File: src/rtl/ladner64_mp_add_seq.sv
// Multi-word add/subtract sequencer wrapped around an external 64-bit
// combinational adder. Operand words arrive LSW first, one per beat.
// For each accepted beat the sequencer picks the adder carry-in and the
// B inversion, then registers the sum word with its beat index, the
// carry-out, and the signed overflow. Latency is one cycle, and
// throughput is one beat per cycle.
module ladner64_mp_add_seq #(
    parameter int IDX_W = 4
) (
    input  logic             clk,
    input  logic             rst,
    input  logic             in_valid,
    output logic             in_ready,
    input  logic [63:0]      in_a,
    input  logic [63:0]      in_b,
    input  logic             in_cin,
    input  logic             in_sub,
    input  logic             in_first,
    input  logic             in_last,
    output logic [63:0]      add_a,
    output logic [63:0]      add_b,
    output logic             add_cin,
    input  logic [63:0]      add_s,
    input  logic             add_cout,
    output logic             out_valid,
    input  logic             out_ready,
    output logic [63:0]      out_s,
    output logic [IDX_W-1:0] out_idx,
    output logic             out_last,
    output logic             out_cout,
    output logic             out_ovf,
    output logic             err_restart
);

    localparam logic [0:0] S_IDLE  = 1'b0;
    localparam logic [0:0] S_CHAIN = 1'b1;

    logic [0:0]       state_q, state_d;
    logic             carry_q, carry_d;
    logic             sub_q, sub_d;
    logic             valid_q, valid_d;
    logic [63:0]      s_q, s_d;
    logic [IDX_W-1:0] idx_q, idx_d;   // doubles as the beat counter
    logic             last_q, last_d;
    logic             cout_q, cout_d;
    logic             ovf_q, ovf_d;
    logic             err_q, err_d;

    logic accept;
    logic eff_first;
    logic esub;

    // The output register is free when it is empty or being drained this cycle.
    assign in_ready  = !valid_q || out_ready;
    assign accept    = in_valid && in_ready;
    // A beat with no open op starts a new op even when in_first is not set.
    assign eff_first = in_first || (state_q == S_IDLE);
    assign esub      = eff_first ? in_sub : sub_q;

    // Drive the adder. Subtract is A + ~B + 1, and the +1 enters only on the first word.
    always_comb begin
        add_a   = in_a;
        add_b   = esub ? ~in_b : in_b;
        add_cin = eff_first ? (in_sub | in_cin) : carry_q;
    end

    // Next state: load the result on accept, otherwise let a drain clear valid.
    always_comb begin
        state_d = state_q;
        carry_d = carry_q;
        sub_d   = sub_q;
        valid_d = valid_q;
        s_d     = s_q;
        idx_d   = idx_q;
        last_d  = last_q;
        cout_d  = cout_q;
        ovf_d   = ovf_q;
        err_d   = err_q;
        if (accept) begin
            valid_d = 1'b1;
            s_d     = add_s;
            cout_d  = add_cout;
            carry_d = add_cout;
            last_d  = in_last;
            idx_d   = eff_first ? '0 : idx_q + IDX_W'(1);
            ovf_d   = in_last & (add_a[63] == add_b[63]) & (add_s[63] != add_a[63]);
            if (eff_first)
                sub_d = in_sub;
            // An in_first beat that lands on an open chain abandons that chain.
            if (in_first && (state_q == S_CHAIN))
                err_d = 1'b1;
            state_d = in_last ? S_IDLE : S_CHAIN;
        end else if (out_ready) begin
            valid_d = 1'b0;
        end
    end

    // State registers. Reset discards any partial op at once.
    always_ff @(posedge clk or posedge rst) begin
        if (rst) begin
            state_q <= S_IDLE;
            carry_q <= 1'b0;
            sub_q   <= 1'b0;
            valid_q <= 1'b0;
            s_q     <= '0;
            idx_q   <= '0;
            last_q  <= 1'b0;
            cout_q  <= 1'b0;
            ovf_q   <= 1'b0;
            err_q   <= 1'b0;
        end else begin
            state_q <= state_d;
            carry_q <= carry_d;
            sub_q   <= sub_d;
            valid_q <= valid_d;
            s_q     <= s_d;
            idx_q   <= idx_d;
            last_q  <= last_d;
            cout_q  <= cout_d;
            ovf_q   <= ovf_d;
            err_q   <= err_d;
        end
    end

    assign out_valid   = valid_q;
    assign out_s       = s_q;
    assign out_idx     = idx_q;
    assign out_last    = last_q;
    assign out_cout    = cout_q;
    assign out_ovf     = ovf_q;
    assign err_restart = err_q;

endmodule

File: config.mk
export PLATFORM = ihp-sg13g2
export DESIGN_NAME = ladner64_mp_add_seq
export DESIGN_NICKNAME = d
export VERILOG_FILES = /design/src/rtl/ladner64_mp_add_seq.sv
export SDC_FILE = /design/constraint.sdc
export NUM_CORES = 1
export LEC_CHECK = 0
export BUFFER_PORTS_ARGS = -buffer_cell sg13g2_buf_2
export CORE_MARGIN = 22
export CORE_UTILIZATION = 43
export CTS_CLUSTER_SIZE = 6
export DETAILED_ROUTE_END_ITERATION = 10
export GPL_ROUTABILITY_DRIVEN = 0
export GPL_TIMING_DRIVEN = 0
export PLACE_DENSITY = 0.95
export SYNTH_ARGS = -nofsm -noshare
export SYNTH_HDL_FRONTEND = slang
export SYNTH_SLANG_ARGS = --single-unit
File: constraint.sdc
create_clock -name clk -period 4.2 [get_ports clk]
set_input_delay 0.63 -clock clk [delete_from_list [all_inputs] [get_ports clk]]
set_output_delay 0.63 -clock clk [all_outputs]
set_load 0.01 [all_outputs]
======== After elaboration in Yosys (flattened, before gate mapping) ========
Cells that the tools add are included.
cells by class
  magnitude comparators ................... 0
  bitwise gates (word level) .............. 5
  add/sub/neg operators ................... 1
  equal/unequal tests ..................... 2
  reductions and logical operators ........ 7
  divide/modulo/power cells ............... 0
  muxes and demuxes ....................... 7
  multipliers ............................. 0
  shifts and indexed selects .............. 0
operators with widths
  operator                                                        number
  64-bit 2-to-1 mux                                               1
  64-bit NOT                                                      1
  1-bit 2-to-1 mux                                                5
  4-bit by 1-bit adder with 4-bit output (second input constant)  1
  4-bit 2-to-1 mux                                                1
  1-bit bitwise AND                                               2
  1-bit logical AND                                               2
  1-bit logical OR                                                2
  2-bit AND reduction                                             1
  2-bit nonzero test                                              1
  1-bit == test                                                   1
  1-bit zero test                                                 1
  1-bit != test                                                   1
  1-bit NOT                                                       1
  1-bit bitwise OR                                                1
word-level totals
  bits in latches ......................... 0
  bits in writable memories ............... 0
  memory bits (read-only) ................. 0
  output and inout port bits .............. 203
  memories ................................ 0
  bits in registers ....................... 75

======== Longest topological paths before layout ========
Gate-level depths: netlist of run 1.
  word-level depth ........................ 7
  gate-level depth with buffers ........... 7
  mapped depth without buffers ............ 5

======== Worst setup path before layout of run 1 ========
OpenSTA, ideal clock, no wires.
  path type ............................... in2out
  from .................................... input in_first
  to ...................................... output add_b[10]
  arrival ................................. 1,198 ps
  slack ................................... 2,372 ps
  stages .................................. 5
  cell sequence ........................... nor2b_2 -> mux2_2 -> buf_16 -> buf_16 -> xor2_1
between the ends
  longest elaborated chain between the ends .. 3
RTL lines
  item               line  source
  from (decl)        18    input logic in_first,
  1-bit logical OR   57    assign eff_first = in_first || (state_q == S_IDLE);
  1-bit 2-to-1 mux   -
  64-bit 2-to-1 mux  63    add_b = esub ? ~in_b : in_b;
  to (decl)          21    output logic [63:0] add_b,
No other way between the ends.

======== Worst setup path in the final report of run 1 ========
  from .................................... input in_first
  to ...................................... output add_b[37]
The elaborated chain is that of the path after synthesis.

==> reports/summary.txt, run 1 <==
Status: finished with violations
Failing checks: max-fanout violations
# clock sinks: 75
Cell taking the most area after synthesis: dfrbpq_1
Relative slew margins: 0.7966
Wl on Metal2: 13050 µm
Most common cell in the netlist: dfrbpq_1
Synth Net Count: 532
Hpwl dp: 22180 µm
Worst R2R Setup Slack: 2.64 ns
Final #Nets: 919
Register area share after synthesis: 0.5115
Combinational family with the most area after synthesis: multiplexers
End of the worst hold path: err_restart
CP max FO: 8
Final Skew: 0.005257 ns
Synth cell types: 22
CTS tree: built
Grt ovf: 0
DR WL Metal4: 366 µm
FF-to-FF End: out_s[16]
Post-route cell area: 0.01089 mm²
P_int: 1.648 mW
HP Start: err_restart
Avg Cell Area, Syn: 21.70 µm²
Synth Register Bits: 75
Width of the die: 173.3 µm
Seq. cell area: 0.003674 mm²
H-tree Lvls: 4
Sw Ratio: 0.2177
Layout Utilization: 0.6562
Simple-gate area share of the yosys netlist: 0.03713
Initial core utilization: 0.4329
Min cycle time layout: 2.777 ns
Total negative slack: 0 ns
Routed WL per cell: 35.32 µm
Vias in the first global route: 3988
Final hold violations: 0
Reg clk slew, reported paths: 0.03 ns
Clock root cell: buf_4
Top-area cell type share of the netlist area: 0.5115
Die Ht: 173.3 µm
Layout area overhead: 51.60%
CP Class: in -> out
Max capacitance violation total: 0
Worst setup EP type: output port
Largest cells by area after synthesis: dfrbpq_1 51%, mux2_1 17%, xor2_1 13%, buf_1 6.5%, buf_16 4.4%
Wire length on Metal3: 12050 µm
Largest net degree at the start of global routing: 17
Synthesized area: 0.007183 mm²
Final setup viols: 0
Share of cells above drive strength 1: 0.5229
CTS resizes: 0
Ports: 404
Leakage: 471.7 nW
Tightest Hold Check Type: reg -> reg
VDD IR max: 2106 µV
Compound-gate portion of the synthesized area: 0.01768
Mux share of post-synthesis cell area: 0.1720
Core area: 0.01659 mm²
Final worst-path cycle share: 0.6611
Hold depth: 1
CP required: 3.57 ns
Post-Route WL: 25470 µm
Worst-Margin Slew: 0.5101 ns
Tapcell Cnt: 0
Area post-placement: 0.01046 mm²
TritonCTS Buffers: 17
Area of the multi-input gates: 0.002544 mm²
Fillers: 730
F_max: 360.1 MHz
Worst-skew pair later-pin latency: 0.33 ns
Vias per inst: 5.074
Post-CTS Setup Inserts: 0
FP Rows: 34
Tot GR Track Use: 0.1092
Part of the power in combinational logic: 0.248
First-pass GRT wire length: 35000 µm
Sequential fraction of design power: 0.525
R2r worst-path depth: 8
DRT iter0 DRCs: 190
Arrival @ worst endpoint: 2.15 ns
Ys flop type: dfrbpq_1
Final ANT Viol Nets: 0
DR vias: 3658
CTS Buffer Depth: 2
Port Buffer Count: 340
FF-to-FF Start: out_valid
Net switching power: 0.4587 mW
RSZ-0062 raised after global routing: false
Hold_buf cts: 0
Max Slew Vio Count: 0
Cells after Synth: 331
Pins over their fanout limit: 1
DR pass1 iterations: 4
Post-synthesis xor/xnor area fraction: 0.1273
Clock Power Share: 0.227
DIE AREA: 0.03002 mm²
Diodes inserted: 0
Synth top cells by count: 75 x dfrbpq_1, 67 x mux2_1, 64 x buf_1
Initial antenna violation count: 0
Power Density: 193.5 mW/mm²
Drt drc: 0
Yosys Warn Count: 1
CP Launch Type: input pin
## power by group through the flow
stage	logic, mW	clock network, mW	registers, mW
final	0.524	0.478	1.11
after global routing	0.554	0.506	1.11
after CTS	0.526	0.480	1.11
after detailed placement	0.521	0	1.11
after global placement	0.502	0	1.11
after floorplan	0.229	0	1.13
## placed cells by master (no fill, tap or decap)
cell | synthesis | routed
nand4_1 | 1 | 1
nand2b_1 | 7 | 7
or2_1 | 1 | 1
nand3_1 | 2 | 2
nand2_1 | 6 | 6
mux2_1 | 67 | 67
buf_1 | 64 | 92
nor2_1 | 2 | 2
a21oi_1 | 4 | 4
dfrbpq_1 | 75 | 75
mux2_2 | 1 | 1
buf_8 | 6 | 22
inv_1 | 3 | 8
buf_4 | 0 | 1
o21ai_1 | 10 | 10
nand3b_1 | 3 | 3
buf_16 | 7 | 7
buf_2 | 2 | 342
nor2b_2 | 2 | 2
nand2_2 | 1 | 1
inv_2 | 1 | 1
xor2_1 | 63 | 63
nor4_1 | 3 | 3
## per-stage QoR
step | hold slack, ns | setup WS, ns | total power [mW] | std cells
2_1_floorplan | 0.2821 | 2.058 | 1.358 | 331
3_3_place_gp | 0.2743 | 1.632 | 1.613 | 671
3_5_place_dp | 0.3004 | 1.435 | 1.634 | 697
4_1_cts | 0.3118 | 1.420 | 2.113 | 719
5_1_grt | 0.3225 | 1.341 | 2.173 | 721
6_report | 0.3115 | 1.423 | 2.107 | 721
## worst max-delay path by stage
stage	from	to	slack (ns)	depth (start not counted)
floorplan	rst	carry_q	2.06	1
global placement	rst	out_s[40]	1.63	2
detailed placement	in_first	add_b[37]	1.43	9
CTS	in_first	add_b[37]	1.42	9
global route	in_first	add_b[49]	1.34	9
finish	in_first	add_b[37]	1.42	9
## state kept, by name, indices dropped and copies added, names as in the netlist
signal       cells
state_q          1
out_last         1
sub_q            1
out_valid        1
carry_q          1
out_s           64
out_idx          4
err_restart      1
out_ovf          1
## worst max-delay path: stages
cell     delay, ns
buf_2         0.07
nor2b_2       0.10
mux2_2        0.16
buf_16        0.08
buf_1         0.40
buf_16        0.19
buf_1         0.20
xor2_1        0.20
buf_2         0.13
## kinds of logic (layout without fill, tap and decap cells)
logic type | after synthesis | in the layout
AO/OA/AOI/OAI | 14 | 14
XOR/XNOR | 63 | 63
buffers and inverters | 83 | 473
flip-flops | 75 | 75
multiplexers | 68 | 68
AND/OR/NAND/NOR | 28 | 28
## area by class of cell
| cell class | instances | area share |
|---|---|---|
| Buffer | 79 | 0.08647 |
| Inverter | 4 | 0.002166 |
| Sequential cell | 75 | 0.3374 |
| Multi-Input combinational cell | 173 | 0.2336 |
| Clock inverter | 5 | 0.002499 |
| Clock buffer | 17 | 0.03599 |
| Timing Repair Buffer | 368 | 0.3019 |
## per-layer routing
layer,GRT usage,up-vias,part of all wire
Metal1,-,1878,-
Metal2,0.2581,1704,0.51
Metal3,0.1847,76,0.47
Metal4,0.002402,0,0.014
Metal5,0,-,0
No activity file was read; power rests on OpenSTA's default activity.
==> run 2, diff against run 1 <==
Settings changed: CORE_UTILIZATION 43 to 36, PLACE_DENSITY 0.95 to 0.87.
Clock period 4.2 ns to 2.4 ns, I/O delays scaled along.
==> run 2 against run 1 <==
  * The run still ends with max-fanout violations unresolved
  * First-iteration DRC count fell by 25%
  * Largest cell class unchanged
  * Clock skew grew 0.0083 ns
  * Sequential cell count unchanged
  * Critical endpoint is now add_b[52]
==> reports/summary.txt, run 2 (synthesis results as in run 1) <==
Vias in the first global route: 3892 (-2.4%)
RSZ-0062 raised after global routing: false
Final Skew: 0.01359 ns (+0.008336 ns)
Worst-Margin Slew: 0.2895 ns (-0.2205 ns)
Initial core utilization: 0.3639 (-0.06892)
FF-to-FF Start: out_valid
HP Start: in_last
CP required: 2.04 ns (-1.53 ns)
Min cycle time layout: 2.224 ns
Area post-placement: 0.01047 mm² (+0.14%)
Max capacitance violation total: 0 (unchanged)
Share of cells above drive strength 1: 0.5243 (+0.001387)
H-tree Lvls: 4 (unchanged)
Port Buffer Count: 340 (unchanged)
Relative slew margins: 0.8845 (+0.08796)
DR pass1 iterations: 4 (unchanged)
Post-route cell area: 0.01125 mm² (+3.3%)
Clock root cell: buf_8
Most frequent cells in the layout: 343 x buf_2, 91 x buf_1, 75 x dfrbpq_1
Layout area overhead: 56.61%
Power Density: 379.2 mW/mm² (+96%)
Final hold violations: 0 (unchanged)
Hold_buf cts: 0 (unchanged)
Core area: 0.01974 mm² (+19%)
Drt drc: 0 (unchanged)
Most common cell after layout, fill and taps aside: buf_2
Final ANT Viol Nets: 0 (unchanged)
CTS Buffer Depth: 2 (unchanged)
Max reg flops: 64 (unchanged)
FF-to-FF End: out_s[21]
F_max: 449.7 MHz
Ports: 404 (unchanged)
Diodes inserted: 0 (unchanged)
Failing checks: max-fanout violations
Tightest Hold Check Type: in -> reg
Hpwl dp: 21870 µm (-1.4%)
CP Launch Type: flop
Pins over their fanout limit: 1 (unchanged)
First-pass GRT wire length: 33290 µm (-4.9%)
Final #Nets: 919 (unchanged)
R2r worst-path depth: 8 (unchanged)
Max Slew Vio Count: 0 (unchanged)
End of the worst hold path: state_q
Status: finished with violations
Width of the die: 185.3 µm (+6.9%)
DR vias: 3434 (-6.1%)
Worst R2R Setup Slack: 0.91 ns (-1.73 ns)
FP Rows: 37 (+8.8%)
# clock sinks: 75 (unchanged)
Hold depth: 2 (+1)
Grt ovf: 0 (unchanged)
Layout Utilization: 0.5700 (-0.08629)
CP Class: reg -> out
Vias per inst: 4.763 (-6.1%)
CTS tree: built
Worst-skew pair later-pin latency: 0.30 ns (-0.03 ns)
VDD IR max: 11060 µV (+430%)
DRT iter0 DRCs: 143 (-25%)
Post-CTS Setup Inserts: 0 (unchanged)
Final setup viols: 0 (unchanged)
Routed WL per cell: 34.70 µm (-1.8%)
TritonCTS Buffers: 17 (unchanged)
Worst setup EP type: output port
Initial antenna violation count: 0 (unchanged)
Final worst-path cycle share: 0.9265
Tapcell Cnt: 0 (unchanged)
Die Ht: 185.3 µm (+6.9%)
Largest net degree at the start of global routing: 17 (unchanged)
Leakage: 639.5 nW (+36%)
Post-Route WL: 25020 µm (-1.8%)
Reg clk slew, reported paths: 0.03 ns (about the same)
CP max FO: 8 (unchanged)
Arrival @ worst endpoint: 1.86 ns (-0.29 ns)
Tot GR Track Use: 0.09390 (-0.01531)
DIE AREA: 0.03432 mm² (+14%)
## run 2: through the flow
| step | hold slack, ns | setup WS (ns) | TNS, ns | cells | total power, mW |
|---|---|---|---|---|---|
| global route | 0.2100 | 0.1189 | 0 | 721 | 4.414 |
| CTS | 0.2392 | 0.2001 | 0 | 721 | 4.296 |
| global placement | 0.2728 | -0.01441 | -0.1692 | 671 | 2.832 |
| floorplan | 0.2821 | 0.5277 | 0 | 331 | 2.376 |
| detailed placement | 0.2751 | 0.1404 | 0 | 699 | 2.860 |
| finish | 0.2487 | 0.1764 | 0 | 721 | 4.266 |
## run 2: metal layers
metal / up-vias / global-route usage / wire length, µm
Metal5: - / 0 / 0
Metal3: 38 / 0.1626 / 12110
Metal2: 1527 / 0.2179 / 12650
Metal4: 0 / 0.001198 / 262
Metal1: 1869 / - / -
## run 2: layout make-up
cell class / count / area (µm²)
inverter: 4 / 23.59
multi-input combinational: 173 / 2544
fill: 1033 / 8488
clock inverter: 5 / 27.22
clock buffer: 17 / 749.3
buffer: 79 / 941.7
timing repair buffer: 368 / 3290
sequential: 75 / 3674
## run 2: power breakdown
group          internal [mW]  switching [mW]
sequential              1.88          0.0595
clock                   1.00           0.420
combinational          0.500           0.409
## run 2: worst max-delay path, stage by stage, from the launching register on
cell and delay (ns):
dfrbpq_1 0.21, nor2b_2 0.17, mux2_2 0.16, buf_16 0.08, buf_2 0.24, buf_16 0.14, buf_1 0.22, xor2_1 0.22
buf_2 0.13
## run 2: repair_timing
action / in CTS / in global routing
endpoints found under the hold margin: 0 / 0
gates resized for setup: 1 / 0
endpoints found under the setup margin: 2 / 0
## run 2: worst max-delay path by stage
stage / startpoint / to / slack (ns) / cells after the start
after floorplan: rst / carry_q / 0.53 / 1
after global placement: rst / out_s[50] / -0.01 / 2
after detailed placement: in_first / add_b[50] / 0.14 / 9
after CTS: state_q / add_b[50] / 0.20 / 8
after global routing: state_q / add_b[50] / 0.12 / 8
final: state_q / add_b[52] / 0.18 / 8
==> run 3, diff against run 2 <==
Settings changed: RECOVER_POWER set to 100.
==> run 3 against run 2 <==
  * The run still ends with max-fanout violations unresolved
  * Non-clock buffer count is the same
  * Global-route usage is the same
  * Via count grew 1.0%
  * Wire length shrank 0.21%
==> reports/summary.txt, run 3 (synthesis results as in run 1) <==
R2r worst-path depth: 8 (unchanged)
Crit-path most repeated cell: buf_1
Post-Route WL: 24970 µm (-0.21%)
Power Density: 390.2 mW/mm² (+2.9%)
Grt ovf: 0 (unchanged)
Core area: 0.01974 mm² (unchanged)
Leakage: 640.8 nW (+0.19%)
Max Slew Vio Count: 0 (unchanged)
Min cycle time layout: 2.125 ns (-0.09853 ns)
Fillers: 1175 (+14%)
FP Rows: 37 (unchanged)
Worst-skew pair later-pin latency: 0.30 ns (about the same)
Final Skew: 0.01387 ns (+0.0002732 ns)
DR pass1 iterations: 4 (unchanged)
Worst-Margin Slew: 0.2476 ns (-0.04190 ns)
Width of the die: 185.3 µm (unchanged)
Ports: 404 (unchanged)
Post-CTS Setup Inserts: 0 (unchanged)
Reg clk slew, reported paths: 0.03 ns (about the same)
Arrival @ worst endpoint: 1.77 ns (-0.09 ns)
Total power: 4.133 mW (-3.1%)
Area post-placement: 0.01047 mm² (unchanged)
Final hold violations: 0 (unchanged)
Vias per inst: 4.811 (+1.0%)
CTS Buffer Depth: 2 (unchanged)
Most frequent cells in the layout: 299 x buf_1, 146 x buf_2, 75 x dfrbpq_1
VDD IR max: 5119 µV (-54%)
Final ANT Viol Nets: 0 (unchanged)
Tapcell Cnt: 0 (unchanged)
Routed WL per cell: 34.63 µm (-0.21%)
Pre-CTS setup slack: 0.1404 ns (unchanged)
Vias in the first global route: 3892 (unchanged)
Hold depth: 2 (unchanged)
Clock root cell: buf_8
Drt drc: 0 (unchanged)
Final setup viols: 0 (unchanged)
CTS tree: built
Share of cells above drive strength 1: 0.2302 (-0.2940)
Tightest Hold Check Type: in -> reg
CP peak stage delay: 0.24 ns (about the same)
Most common cell after layout, fill and taps aside: buf_1
Port Buffer Count: 340 (unchanged)
CP Cell Sequence: nor2b_2, mux2_1, buf_16, buf_2, buf_1, buf_1, xor2_1, buf_1
DIE AREA: 0.03432 mm² (unchanged)
DRT iter0 DRCs: 142 (-0.70%)
Worst path slowest cell: buf_1
CP Launch Type: flop
Initial core utilization: 0.3639 (unchanged)
TritonCTS Buffers: 17 (unchanged)
DR vias: 3469 (+1.0%)
F_max: 470.6 MHz (+4.6%)
Die Ht: 185.3 µm (unchanged)
RSZ-0062 raised after global routing: false
Hpwl dp: 21870 µm (unchanged)
Worst R2R Setup Slack: 0.75 ns (-0.16 ns)
Status: finished with violations
Relative slew margins: 0.9012 (+0.01671)
Max reg flops: 64 (unchanged)
Pins over their fanout limit: 1 (unchanged)
CP max FO: 8 (unchanged)
Tot GR Track Use: 0.09390 (unchanged)
Diodes inserted: 0 (unchanged)
Max capacitance violation total: 0 (unchanged)
# clock sinks: 75 (unchanged)
First-pass GRT wire length: 33290 µm (unchanged)
Initial antenna violation count: 0 (unchanged)
Total negative slack: 0 ns (unchanged)
Final worst-path cycle share: 0.8854 (-0.04105)
CP required: 2.04 ns (about the same)
Worst setup EP type: output port
Failing checks: max-fanout violations
Post-route cell area: 0.01059 mm² (-5.8%)
Largest net degree at the start of global routing: 17 (unchanged)
Final #Nets: 919 (unchanged)
Final Worst Setup Slack: 0.2749 ns (+0.09853 ns)
H-tree Lvls: 4 (unchanged)
CP Class: reg -> out
Layout area overhead: 47.46%
[run 3: worst max-delay path: cells and delay by family, from the launching register on]
family / cells / cell delay [ns]
XOR/XNOR: 1 / 0.18
flip-flops: 1 / 0.21
AND/OR/NAND/NOR: 1 / 0.17
buffers and inverters: 5 / 0.74
multiplexers: 1 / 0.17
[run 3: power breakdown]
group | switching, mW | internal (mW)
combinational | 0.398 | 0.381
clock | 0.419 | 1.00
sequential | 0.0566 | 1.87
[run 3: stage by stage]
stage               std cells  hold slack, ns    util
global placement          671          0.2728  0.5202
detailed placement        699          0.2751  0.5305
global route              721          0.2100  0.5367
floorplan                 331          0.2821       -
CTS                       721          0.2392  0.5700
finish                    721          0.2481  0.5367
[run 3: per-layer routing]
metal | global-route usage | routed length [µm] | up-vias | part of all wire
Metal5 | 0 | 14 | - | 0.00056
Metal4 | 0.001198 | 180 | 2 | 0.0072
Metal3 | 0.1626 | 12200 | 31 | 0.49
Metal2 | 0.2179 | 12570 | 1570 | 0.50
Metal1 | - | - | 1866 | -
[run 3: cell type report]
type	instances	area [µm²]	share of cell area
plain buffers	79	649.6	0.06132
clock buffers	17	749.3	0.07074
clock inverters	5	27.22	0.002569
inverters	4	21.77	0.002055
multi-input cells	173	2535	0.2393
flip-flops and latches	75	3674	0.3469
repair buffers	368	2936	0.2771
[run 3: worst paths after layout]
| check | startpoint | endpoint |
|---|---|---|
| min in group asynchronous | rst | out_s[34] |
| max | state_q | add_b[59] |
| max reg2reg | out_valid | out_s[21] |
| min | in_last | state_q |
| min reg2reg | err_restart | err_restart |
| max in group asynchronous | rst | out_s[43] |
[run 3: timing repair]
item | 4_1_cts | 5_1_grt
hold buffers | 0 | 0
gates resized for setup | 1 | 0
setup endpoints to repair | 2 | 0
